### config.mk
export PLATFORM = ihp-sg13g2
export DESIGN_NAME = fact_inverse
export DESIGN_NICKNAME = d
export VERILOG_FILES = /design/src/rtl/fact_inverse.sv
export SDC_FILE = /design/constraint.sdc
export NUM_CORES = 1
export LEC_CHECK = 0
export BUFFER_PORTS_ARGS = -buffer_cell sg13g2_buf_2
export CORE_ASPECT_RATIO = 0.6
export CORE_MARGIN = 25
export CORE_UTILIZATION = 33
export CTS_CLUSTER_DIAMETER = 120
export DETAILED_ROUTE_END_ITERATION = 7
export HOLD_SLACK_MARGIN = 0.1
export PLACE_DENSITY = 0.43
export SYNTH_ARGS = -nofsm -noshare
export SYNTH_HDL_FRONTEND = slang
export SYNTH_SLANG_ARGS = --single-unit
### constraint.sdc
create_clock -name clk -period 6.48 [get_ports clk]
set_input_delay 0.972 -clock clk [delete_from_list [all_inputs] [get_ports clk]]
set_output_delay 0.972 -clock clk [all_outputs]
set_load 0.05 [all_outputs]
### src/rtl/fact_inverse.sv
// Sequential inverse factorial: finds the largest N with N! <= facto, one multiply per clock.
// Start/done handshake; also flags whether N! equals the captured operand exactly.
module fact_inverse (
  input  logic        clk,
  input  logic        rst,
  input  logic        start,
  input  logic [63:0] facto,
  output logic        busy,
  output logic        done,
  output logic [5:0]  N,
  output logic        exact
);

  typedef enum logic [1:0] {
    S_IDLE,
    S_RUN,
    S_DONE
  } state_t;

  state_t      state_q;
  logic [63:0] val_q;
  logic [5:0]  k_q;
  logic [63:0] prod_q;
  logic [5:0]  n_q;
  logic        exact_q;
  logic        busy_q;
  logic        done_q;

  logic [69:0] prod_d;
  logic        stop;

  // Full-width product, so a multiply that overflows 64 bits counts as exceeding val.
  always_comb begin
    prod_d = 70'(prod_q) * 70'(k_q + 6'd1);
    stop   = (|prod_d[69:64]) || (prod_d[63:0] > val_q);
  end

  always_ff @(posedge clk or posedge rst) begin
    if (rst) begin
      state_q <= S_IDLE;
      val_q   <= '0;
      k_q     <= '0;
      prod_q  <= '0;
      n_q     <= '0;
      exact_q <= 1'b0;
      busy_q  <= 1'b0;
      done_q  <= 1'b0;
    end else begin
      case (state_q)
        S_IDLE: begin
          busy_q <= 1'b0;
          done_q <= 1'b0;
          if (start) begin
            val_q <= facto;
            if (facto == '0) begin
              n_q     <= '0;
              exact_q <= 1'b0;
              state_q <= S_DONE;
              done_q  <= 1'b1;
            end else begin
              k_q     <= 6'd1;
              prod_q  <= 64'd1;
              state_q <= S_RUN;
              busy_q  <= 1'b1;
            end
          end
        end
        S_RUN: begin
          if (stop) begin
            n_q     <= k_q;
            exact_q <= (prod_q == val_q);
            state_q <= S_DONE;
            busy_q  <= 1'b0;
            done_q  <= 1'b1;
          end else begin
            prod_q <= prod_d[63:0];
            k_q    <= k_q + 6'd1;
          end
        end
        S_DONE: begin
          state_q <= S_IDLE;
          done_q  <= 1'b0;
          busy_q  <= 1'b0;
        end
        default: begin
          state_q <= S_IDLE;
          busy_q  <= 1'b0;
          done_q  <= 1'b0;
        end
      endcase
    end
  end

  assign busy  = busy_q;
  assign done  = done_q;
  assign N     = n_q;
  assign exact = exact_q;

endmodule

# Word level (Yosys, flattened, before mapping)

Cells that the tools add are included.

Bits in writable memories: 0
Memories: 0
Latch bits: 0
Flip-flop bits (word level): 145
Output and inout bits: 9
Input bits: 67
ROM bits: 0
Logic and storage cells: 56

Shift-type cells: 0
Eq/ne operators: 7
Mux-type cells: 28
Divide/modulo/power cells: 0
Add/sub/neg operators: 2
Reductions and logical operators: 9
$lt $le $gt $ge: 1
Bitwise logic cells: 0
$mul: 1

Operators with widths:

| kind                                                             | number |
|---|---|
| 64-bit 2-to-1 mux                                                | 3 |
| 64-bit case mux with 2 select lines                              | 1 |
| 64-bit by 7-bit multiplier with 70-bit output                    | 1 |
| 64-bit == test                                                   | 1 |
| 64-bit > comparator                                              | 1 |
| 64-bit zero test                                                 | 1 |
| 6-bit 2-to-1 mux                                                 | 6 |
| 6-bit case mux with 2 select lines                               | 2 |
| 2-bit != test (second input constant)                            | 5 |
| 1-bit 2-to-1 mux                                                 | 9 |
| 4-bit AND reduction                                              | 2 |
| 6-bit by 1-bit adder with 7-bit output (second input constant)   | 1 |
| 6-bit by 1-bit adder with 6-bit output (second input constant)   | 1 |
| 2-bit 2-to-1 mux                                                 | 3 |
| 1-bit case mux with 2 select lines                               | 3 |
| 6-bit OR reduction                                               | 1 |
| 2-bit case mux with 2 select lines                               | 1 |
| 2-bit AND reduction                                              | 2 |
| 2-bit by 1-bit == test with 1-bit output (second input constant) | 1 |
| 2-bit zero test                                                  | 1 |
| 2-bit nonzero test                                               | 1 |
| 1-bit logical OR                                                 | 1 |

# Logic depth before layout (Yosys ltp)

Gate-level depths: netlist (run 1).

Depth after elaboration: 6
Depth in mapped cells: 45
Mapped depth without buffers: 27

# Worst setup path before layout (run 1)

No wires, ideal clock.

Path kind: flip-flop to flip-flop
Start: register k_q[2]
End: register prod_q[18]
Period minus slack after synthesis: 4.763 ns
Setup slack: 1.717 ns
Stages on the path, launching flop included: 42
Path buffers: 14
Setup time: 0.128 ns
Data arrival time: 4.635 ns
Required time: 6.352 ns
Cell sequence: dfrbpq_1 buf_8 and4_1 buf_4 buf_16 buf_8 buf_8 buf_8 o21ai_1 a21o_1 a221oi_1 xnor2_1 xnor2_1 buf_4 mux2_1 o21ai_1 nand2_2 xnor2_1 [6 not listed] buf_4 and3_1 mux2_1 nand2b_1 a21oi_1 or4_1 or4_1 nor4_2 nand3_1 or2_1 nand3_1 buf_4 a21oi_2 buf_8 buf_16 buf_8 nand3b_1 o21ai_1

Word-level cells in the longest chain between the ends: 6
Elaborated cells between the ends (all ways): 9
Those cells by class: add/sub: 1; mul: 1; order compare: 1; eq/ne: 1; mux: 2; reduce/logical: 3

Ends and longest elaborated chain:

| element                                                   | RTL line | RTL |
|---|---|---|
| start: declaration                                        | 22       | `logic [5:0] k_q;` |
| start signal: assignment                                  | 77       | `k_q <= k_q + 6'd1;` |
| 6-bit by 1-bit adder with 7-bit output *                  | 34       | `prod_d = 70'(prod_q) * 70'(k_q + 6'd1);` |
| 64-bit by 7-bit multiplier with 70-bit output *           | 34       |  |
| 64-bit > comparator or 6-bit OR reduction (tied branches) | 35       | `stop = (\|prod_d[69:64]) \|\| (prod_d[63:0] > val_q);` |
| 1-bit logical OR                                          | 35       |  |
| 2-bit != test (no line)                                   | -        |  |
| 4-bit AND reduction (no line)                             | -        |  |
| end signal: assignment                                    | 76       | `prod_q <= prod_d[63:0];` |
| end: declaration                                          | 23       | `logic [63:0] prod_q;` |

Mark *: on every way between the ends. The rest lies on a longest branch, timed or not. The select of a mux whose other input is x is not followed.
A chain may end at the register's enable or synchronous reset.

# Worst setup path in the final report (run 1)

Start: register k_q[0]
End: register n_q[0] (netlist: N[0])

Word-level cells in the longest chain between the ends: 6
Elaborated cells between the ends (all ways): 9
Those cells by class: add/sub: 1; mul: 1; order compare: 1; eq/ne: 1; mux: 2; reduce/logical: 3

Ends and longest elaborated chain:

| element                                                   | RTL line | RTL |
|---|---|---|
| 6-bit by 1-bit adder with 7-bit output                    | 34       |  |
| 64-bit by 7-bit multiplier with 70-bit output             | 34       |  |
| 64-bit > comparator or 6-bit OR reduction (tied branches) | 35       |  |
| 1-bit logical OR                                          | 35       |  |
| 2-bit != test (no line)                                   | -        |  |
| 4-bit AND reduction (no line)                             | -        |  |
| end signal: assignment                                    | 70       | `n_q <= k_q;` |
| end: declaration                                          | 24       | `logic [5:0] n_q;` |

Several ways; a longest one is shown, not always the timed one. The select of a mux whose other input is x is not followed.

==> impl_results.md, run 1 <==
* Worst setup EP type: flip-flop
* Worst r2r src: k_q[0]
* Dpl cell area at 68400 um^2
* Area grow syn2layout at 3.51%
* Vias per Instance at 7.07
* LEAKAGE at 8720 nW
* Total grt overflow at 0
* Worst path required time at 6660 ps
* Hold Path Cell Cnt at 2
* Violated checks: fanout limit
* DP HPWL at roughly 220 mm
* Metal3 WL at 151 mm
* Final setup vio count at 0
* Initial Util at between 30% and 40%
* Crit path largest cell delay at roughly 280 ps
* Post-Synthesis Net Count at about 6300
* Max-fanout violation count at 1
* Drt first pass iters at 7
* CP Launch Type: flip-flop
* Antenna Nets Post-Route at 0
* Final min period at between 6000 and 7000 ps
* Seq cells post-synth at 145
* Status: complete, but fails checks
* H-tree Lvls at 5
* Hold Crit Class: reg2reg
* Boundary Pins at 76
* Worst-path clk slew at 30 ps
* Max Cap Viol at 0
* Skew final at 12.7 ps
* Sequential element share of the synthesized area at between 10% and 20%
* Design area at 72200 um^2
* DIE WIDTH at 644 um
* Final WL at 261 mm
* R2r endpoint: N[0]
* CTS tree: done
* Worst slew pin tran at between 700 and 800 ps
* Synth Cell Area at 69800 um^2
* N_taps at 0
* Fin nets at 6592
* Metal4 Wirelength at 9.70 mm
* Top_reg_cell synth: dfrbpq_1
* N_diodes at 0
* First-pass GRT wire length at about 360 mm
* Longest Clk Path Bufs at 3
* Power Dens Cells at roughly 85 nW/um^2
* GR Util All Layers at around 12%
* Site Rows at 93
* Post-synthesis area per instance at 11.1 um^2
* DRC Markers at 0
* CTS Root Cell: buf_16
* Final Hold Fails at 0
* Worst Hold Launch: N[4]
* Yosys top cell area share at around 10%
* Fill count at 14425
* Core outline area at between 200000 and 250000 um^2
* Vias in the first global route at 45974
* CP Data Arrival Time at 6460 ps
* Post-Syn Instances at 6264
* Peak VDD IR at 3.96 mV
* Clock latency at the later pin of the worst-skew pair at 300 ps
* Reg2reg path depth at 41
* Synth cell types at 39
* Hold Buf Count CTS at 0
* Die area at 262000 um^2
* Clock sinks at 145
* Synth warnings at 1
* Synth top area cells: dfrbpq_1, o21ai_1, xnor2_1
* Slack of the worst reg-to-reg path at between 150 and 200 ps
* DIE HEIGHT at 406 um
* Worst-path maximum fanout at 8
* Number of port buffers at 75
* Setup CP Type: reg2reg
* Tcrit/Tclk final at 97.0%
* Tot Pwr at 6.12 mW
* Largest net degree at the start of global routing at 17
* Slew Limit Fails at 0
* Wl on Metal2 at 93.5 mm
* Initial antenna violation count at 0
* Via count at 46229
* Total CTS buffers at 49
* Highest clock rate at 159 MHz
* Slowest-stage cell, CP: a221oi_1
* RD Place Congestion at 0.563
* Cell taking the most area after synthesis: dfrbpq_1
* WL/cell at 40.0 um
* Max-slew headroom at 70.2%
* DR iter-0 viols at ~3300
* Hold EP: N[4]
* Share of cells above drive strength 1 at under 10%
==> logic make-up after synthesis <==
group	synth area share [%]
simple gates	36.2
compound gates	23.9
buf+inv	15.3
xor+xnor	9.71
mux	4.73
flops	10.2
==> repair_timing <==
action | in CTS | in global routing
resized for setup | 5 | 95
endpoints found under the setup margin | 76 | 81
setup buffers | 6 | 133
pin swaps | 4 | 88
cloned | 0 | 0
==> state kept, by name, summed over array words and instances (netlist names) <==
register / count
N: 6
busy: 1
done: 1
exact: 1
k_q: 6
prod_q: 64
state_q: 2
val_q: 64
==> synth_stat cells (25+ instances only) <==
master / count
xnor2_1: 322
nand2b_1: 94
buf_2: 213
and3_1: 93
a221oi_1: 204
and2_1: 200
or4_1: 25
nand3b_1: 55
nor2b_1: 100
nor4_1: 88
nor2_1: 458
mux2_1: 180
dfrbpq_1: 145
inv_1: 160
nand4_1: 182
or2_1: 138
a21oi_1: 413
buf_1: 534
buf_4: 91
buf_8: 81
or3_1: 81
and4_1: 61
nand3_1: 347
o21ai_1: 576
nor3_1: 215
xor2_1: 145
a21o_1: 221
a22oi_1: 168
nand2_1: 621
==> worst max-delay path: cells and delay by family (launching register included) <==
kind | cells | cell delay [ps]
simple gates | 12 | 1920
compound gates | 12 | 1770
buf+inv | 14 | 1760
xor+xnor | 3 | 520
flops | 1 | 200
==> placed cells by master (no fill, tap or decap), drive strengths merged, types with 81 or more instances in the layout <==
master	n
nor2	465
xor2	145
a22oi	168
and2	200
dfrbpq	145
buf	1194
nor4	98
nand2	625
or3	81
xnor2	322
a21oi	420
nand2b	95
inv	177
a221oi	204
nor2b	100
nand3	347
mux2	180
o21ai	576
a21o	221
nand4	182
and3	93
or2	138
nor3	220
==> where the power goes <==
| part | switching [mW] | total, mW | internal (mW) |
|---|---|---|---|
| sequential | 0.368 | 1.91 | 1.54 |
| clock | 0.435 | 1.54 | 1.10 |
| combinational | 1.76 | 2.66 | 0.904 |
| total | 2.56 | 6.12 | 3.55 |
==> how the worst max path moves through the flow <==
stage,from,endpoint,slack [ps]
2_1_floorplan,k_q[2],prod_q[18],1720
3_3_place_gp,k_q[3],prod_q[60],-150
3_5_place_dp,k_q[1],prod_q[60],-180
4_1_cts,k_q[2],prod_q[20],10
5_1_grt,k_q[0],prod_q[54],-40
6_report,k_q[0],N[0],190
==> area by class of cell <==
type                    count  area, um^2  share of cell area [%]
multi-input cells        5022       52200                    72.3
flip-flops and latches    145        7110                    9.84
inverters                 162         896                    1.24
clock buffers              49        2220                    3.08
repair buffers           1145        9720                    13.5
clock inverters            15        81.6                   0.113
==> per-layer routing <==
metal / GRT usage, % / part of all wire [%] / vias to the layer above
Metal1: - / - / 22365
Metal4: 0.350 / 3.7 / 192
Metal3: 26.6 / 58 / 1633
Metal5: 1.08 / 2.6 / -
Metal2: 20.4 / 36 / 22039
==> per-stage QoR <==
stage	utilization [%]	setup slack (ps)	instances	hold slack, ps	setup TNS, ps
floorplan	-	1720	6264	310	0
global placement	32.8	-146	6336	298	-2830
detailed placement	32.8	-180	6336	294	-7090
CTS	33.9	11.1	6406	312	0
global route	34.6	-35.9	6538	333	-345
finish	34.6	192	6538	307	0
Power figures use the tool's default switching activity.
==> inputs of run 2 (changes only) <==
--- a/config.mk
+++ b/config.mk
@@ -7,7 +7,6 @@
 export LEC_CHECK = 0
 export BUFFER_PORTS_ARGS = -buffer_cell sg13g2_buf_2
 export CORE_ASPECT_RATIO = 0.6
-export CORE_MARGIN = 25
 export CORE_UTILIZATION = 33
 export CTS_CLUSTER_DIAMETER = 120
 export DETAILED_ROUTE_END_ITERATION = 7
==> run 2 against run 1 <==
Net effect: the run still ends with fanout limit unresolved; cell count hardly changed; first-iteration DRC count decreased by 9.8%; non-clock buffer count rose by 5; fmax down 0.43%; largest power group unchanged; clock skew is essentially flat; register-to-register slack got worse by 30 ps; flip-flop and latch count stayed put; highest routed layer unchanged; sequential share of layout area about the same.
==> impl_results.md, run 2 (synthesis gave the netlist of run 1 again) <==
* Post-Place Cells at 6279 (-0.90%)
* Final WL at 264 mm (+1.1%)
* Worst Hold Slack at 300 ps (-7.80 ps)
* Violated checks: fanout limit
* Clock latency at the later pin of the worst-skew pair at 300 ps (about the same)
* Most common cell on crit path: o21ai_1
* Die area at 246000 um^2 (-5.9%)
* Setup CP Type: reg2reg
* WL/cell at 40.4 um (+0.99%)
* Commonest non-fill, non-tap cells in the layout: buf_1, nand2_1, o21ai_1, nor2_1, a21oi_1
* CP Data Arrival Time at 6480 ps (+20 ps)
* Final Non-Filler Cells at 6543 (+0.076%)
* Tcrit/Tclk final at 97.5% (+0.42 points)
* Total CTS buffers at 49 (unchanged)
* Highest clock rate at 158 MHz (-0.43%)
* Peak VDD IR at 6.47 mV (+63%)
* Final Core Density at 34.8% (+0.13 points)
* Max Cap Viol at 0 (unchanged)
* H-tree Lvls at 5 (unchanged)
* Area grow syn2layout at 3.91%
* N_diodes at 0 (unchanged)
* Worst Hold Launch: N[4]
* Final Hold Fails at 0 (unchanged)
* Fill count at 14479 (+0.37%)
* Core outline area at 209000 um^2 (unchanged)
* CP Launch Type: flip-flop
* Wl on Metal2 at 94.3 mm (+0.88%)
* Skew final at 12.6 ps (-0.0748 ps)
* Commonest non-fill, non-tap cell in the layout: buf_1
* DIE HEIGHT at 391 um (-3.7%)
* LEAKAGE at 8710 nW (about the same)
* Power Internal at 3.56 mW (+0.26%)
* Sw Ratio at 42.0% (+0.13 points)
* DRC Markers at 0 (unchanged)
* Max-fanout violation count at 1 (unchanged)
* CTS tree: done
* Metal4 Wirelength at 9.01 mm (-7.1%)
* Site Rows at 93 (unchanged)
* DP HPWL at 224 mm (+0.72%)
* Hold Buf Count CTS at 0 (unchanged)
* GR Util All Layers at 13.2% (+0.92 points)
* N_taps at 0 (unchanged)
* Worst slew pin tran at 716 ps (-30.1 ps)
* Boundary Pins at 76 (unchanged)
* Vias in the first global route at 46091 (+0.25%)
* Initial Util at 33.5% (unchanged)
* Worst setup EP type: flip-flop
* Net Switching at 2.58 mW (+0.78%)
* Clock Power Share at 25.2% (about the same)
* Vias per Instance at 7.10 (+0.44%)
* Worst-path maximum fanout at 8 (unchanged)
* Status: complete, but fails checks
* FF/Latch Area at 7110 um^2 (about the same)
* Initial antenna violation count at 0 (unchanged)
* Tot Pwr at 6.15 mW (+0.48%)
* Design area at 72500 um^2 (+0.39%)
* Fin nets at 6597 (+0.076%)
* Max-slew headroom at 71.4% (+1.2 points)
* Final min period at 6320 ps (+27.2 ps)
* Via count at 46466 (+0.51%)
* Crit path largest cell delay at 360 ps (+80 ps)
* Worst-path clk slew at 20 ps (about the same)
* Longest Clk Path Bufs at 3 (unchanged)
* Total grt overflow at 0 (unchanged)
* Largest net degree at the start of global routing at 17 (unchanged)
* Dpl cell area at 68000 um^2 (-0.60%)
* Multi-input gate area at 52300 um^2 (+0.11%)
* RD Place Congestion at 0.570 (+1.2%)
* Power Dens Cells at 84.7 nW/um^2 (about the same)
* Hold Crit Class: reg2reg
* Worst path required time at 6650 ps (about the same)
* Largest regs: prod_q: 64 flops, val_q: 64 flops
* DR iter-0 viols at 3003 (-9.8%)
* Share of cells above drive strength 1 at 7.08% (+0.16 points)
* Comb power frac at 43.9% (+0.4 points)
* Metal3 WL at 155 mm (+2.5%)
* Number of port buffers at 75 (unchanged)
* DIE WIDTH at 629 um (-2.3%)
* Drt first pass iters at 5 (-2)
* CTS Root Cell: buf_16
* Worst Setup SP: k_q[0]
* First-pass GRT wire length at 366 mm (+0.75%)
* Sequential power share at 31.0% (-0.2 points)
* Antenna Nets Post-Route at 0 (unchanged)
* Final setup vio count at 0 (unchanged)
* Slew Limit Fails at 0 (unchanged)
* Slowest-stage cell, CP: and4_1
* Worst r2r src: k_q[0]
* Clock sinks at 145 (unchanged)
[run 2: path summary, 6_finish.rpt]
kind | slack, ps | cells after the start | endpoint
worst max-delay path | 160 | 45 | prod_q[53]
min in group asynchronous | 980 | 2 | N[1]
worst max register to register | 160 | 45 | prod_q[53]
worst min-delay path | 300 | 2 | N[4]
worst min register to register | 300 | 2 | N[4]
max in group asynchronous | 4220 | 6 | k_q[5]
[run 2: stage by stage]
stage	setup slack, ps	TNS, ps
3_3_place_gp	-152	-7440
4_1_cts	1.77	0
6_report	165	0
3_5_place_dp	-643	-37590
5_1_grt	-45.6	-151
2_1_floorplan	1720	0
[run 2: metal layers]
layer / share of wire [%] / global-route usage (%) / up-vias
Metal2: 36 / 21.8 / 22252
Metal4: 3.4 / 0.208 / 173
Metal5: 2.2 / 0.998 / -
Metal1: - / - / 22378
Metal3: 59 / 28.9 / 1663
[run 2: timing repair]
action,4_1_cts,5_1_grt
gates resized for setup,10,106
pin swaps,22,111
setup buffers,31,169
endpoints found under the setup margin,81,81
[run 2: final cells by class]
class	instances	share of cell area, %
inverter	162	1.23
multi-input combinational	5022	72.1
clock buffer	49	3.06
sequential	145	9.80
timing repair buffer	1150	13.7
clock inverter	15	0.113
[run 2: power by group through the flow]
stage | clock network, mW | logic [mW] | registers, mW
floorplan | 0 | 1.84 | 1.62
global placement | 0 | 2.54 | 1.89
detailed placement | 0 | 2.54 | 1.89
CTS | 1.53 | 2.56 | 1.88
global route | 1.58 | 2.80 | 1.91
finish | 1.55 | 2.70 | 1.90
[run 2: worst max-delay path: cells and delay by family (launching register included)]
kind | cells | cell delay [ps]
AOI/OAI and AO/OA | 12 | 1330
xor gates and xnor gates | 3 | 500
buffers and inverters | 18 | 2190
DFF | 1 | 230
and+or+nand+nor | 12 | 1880
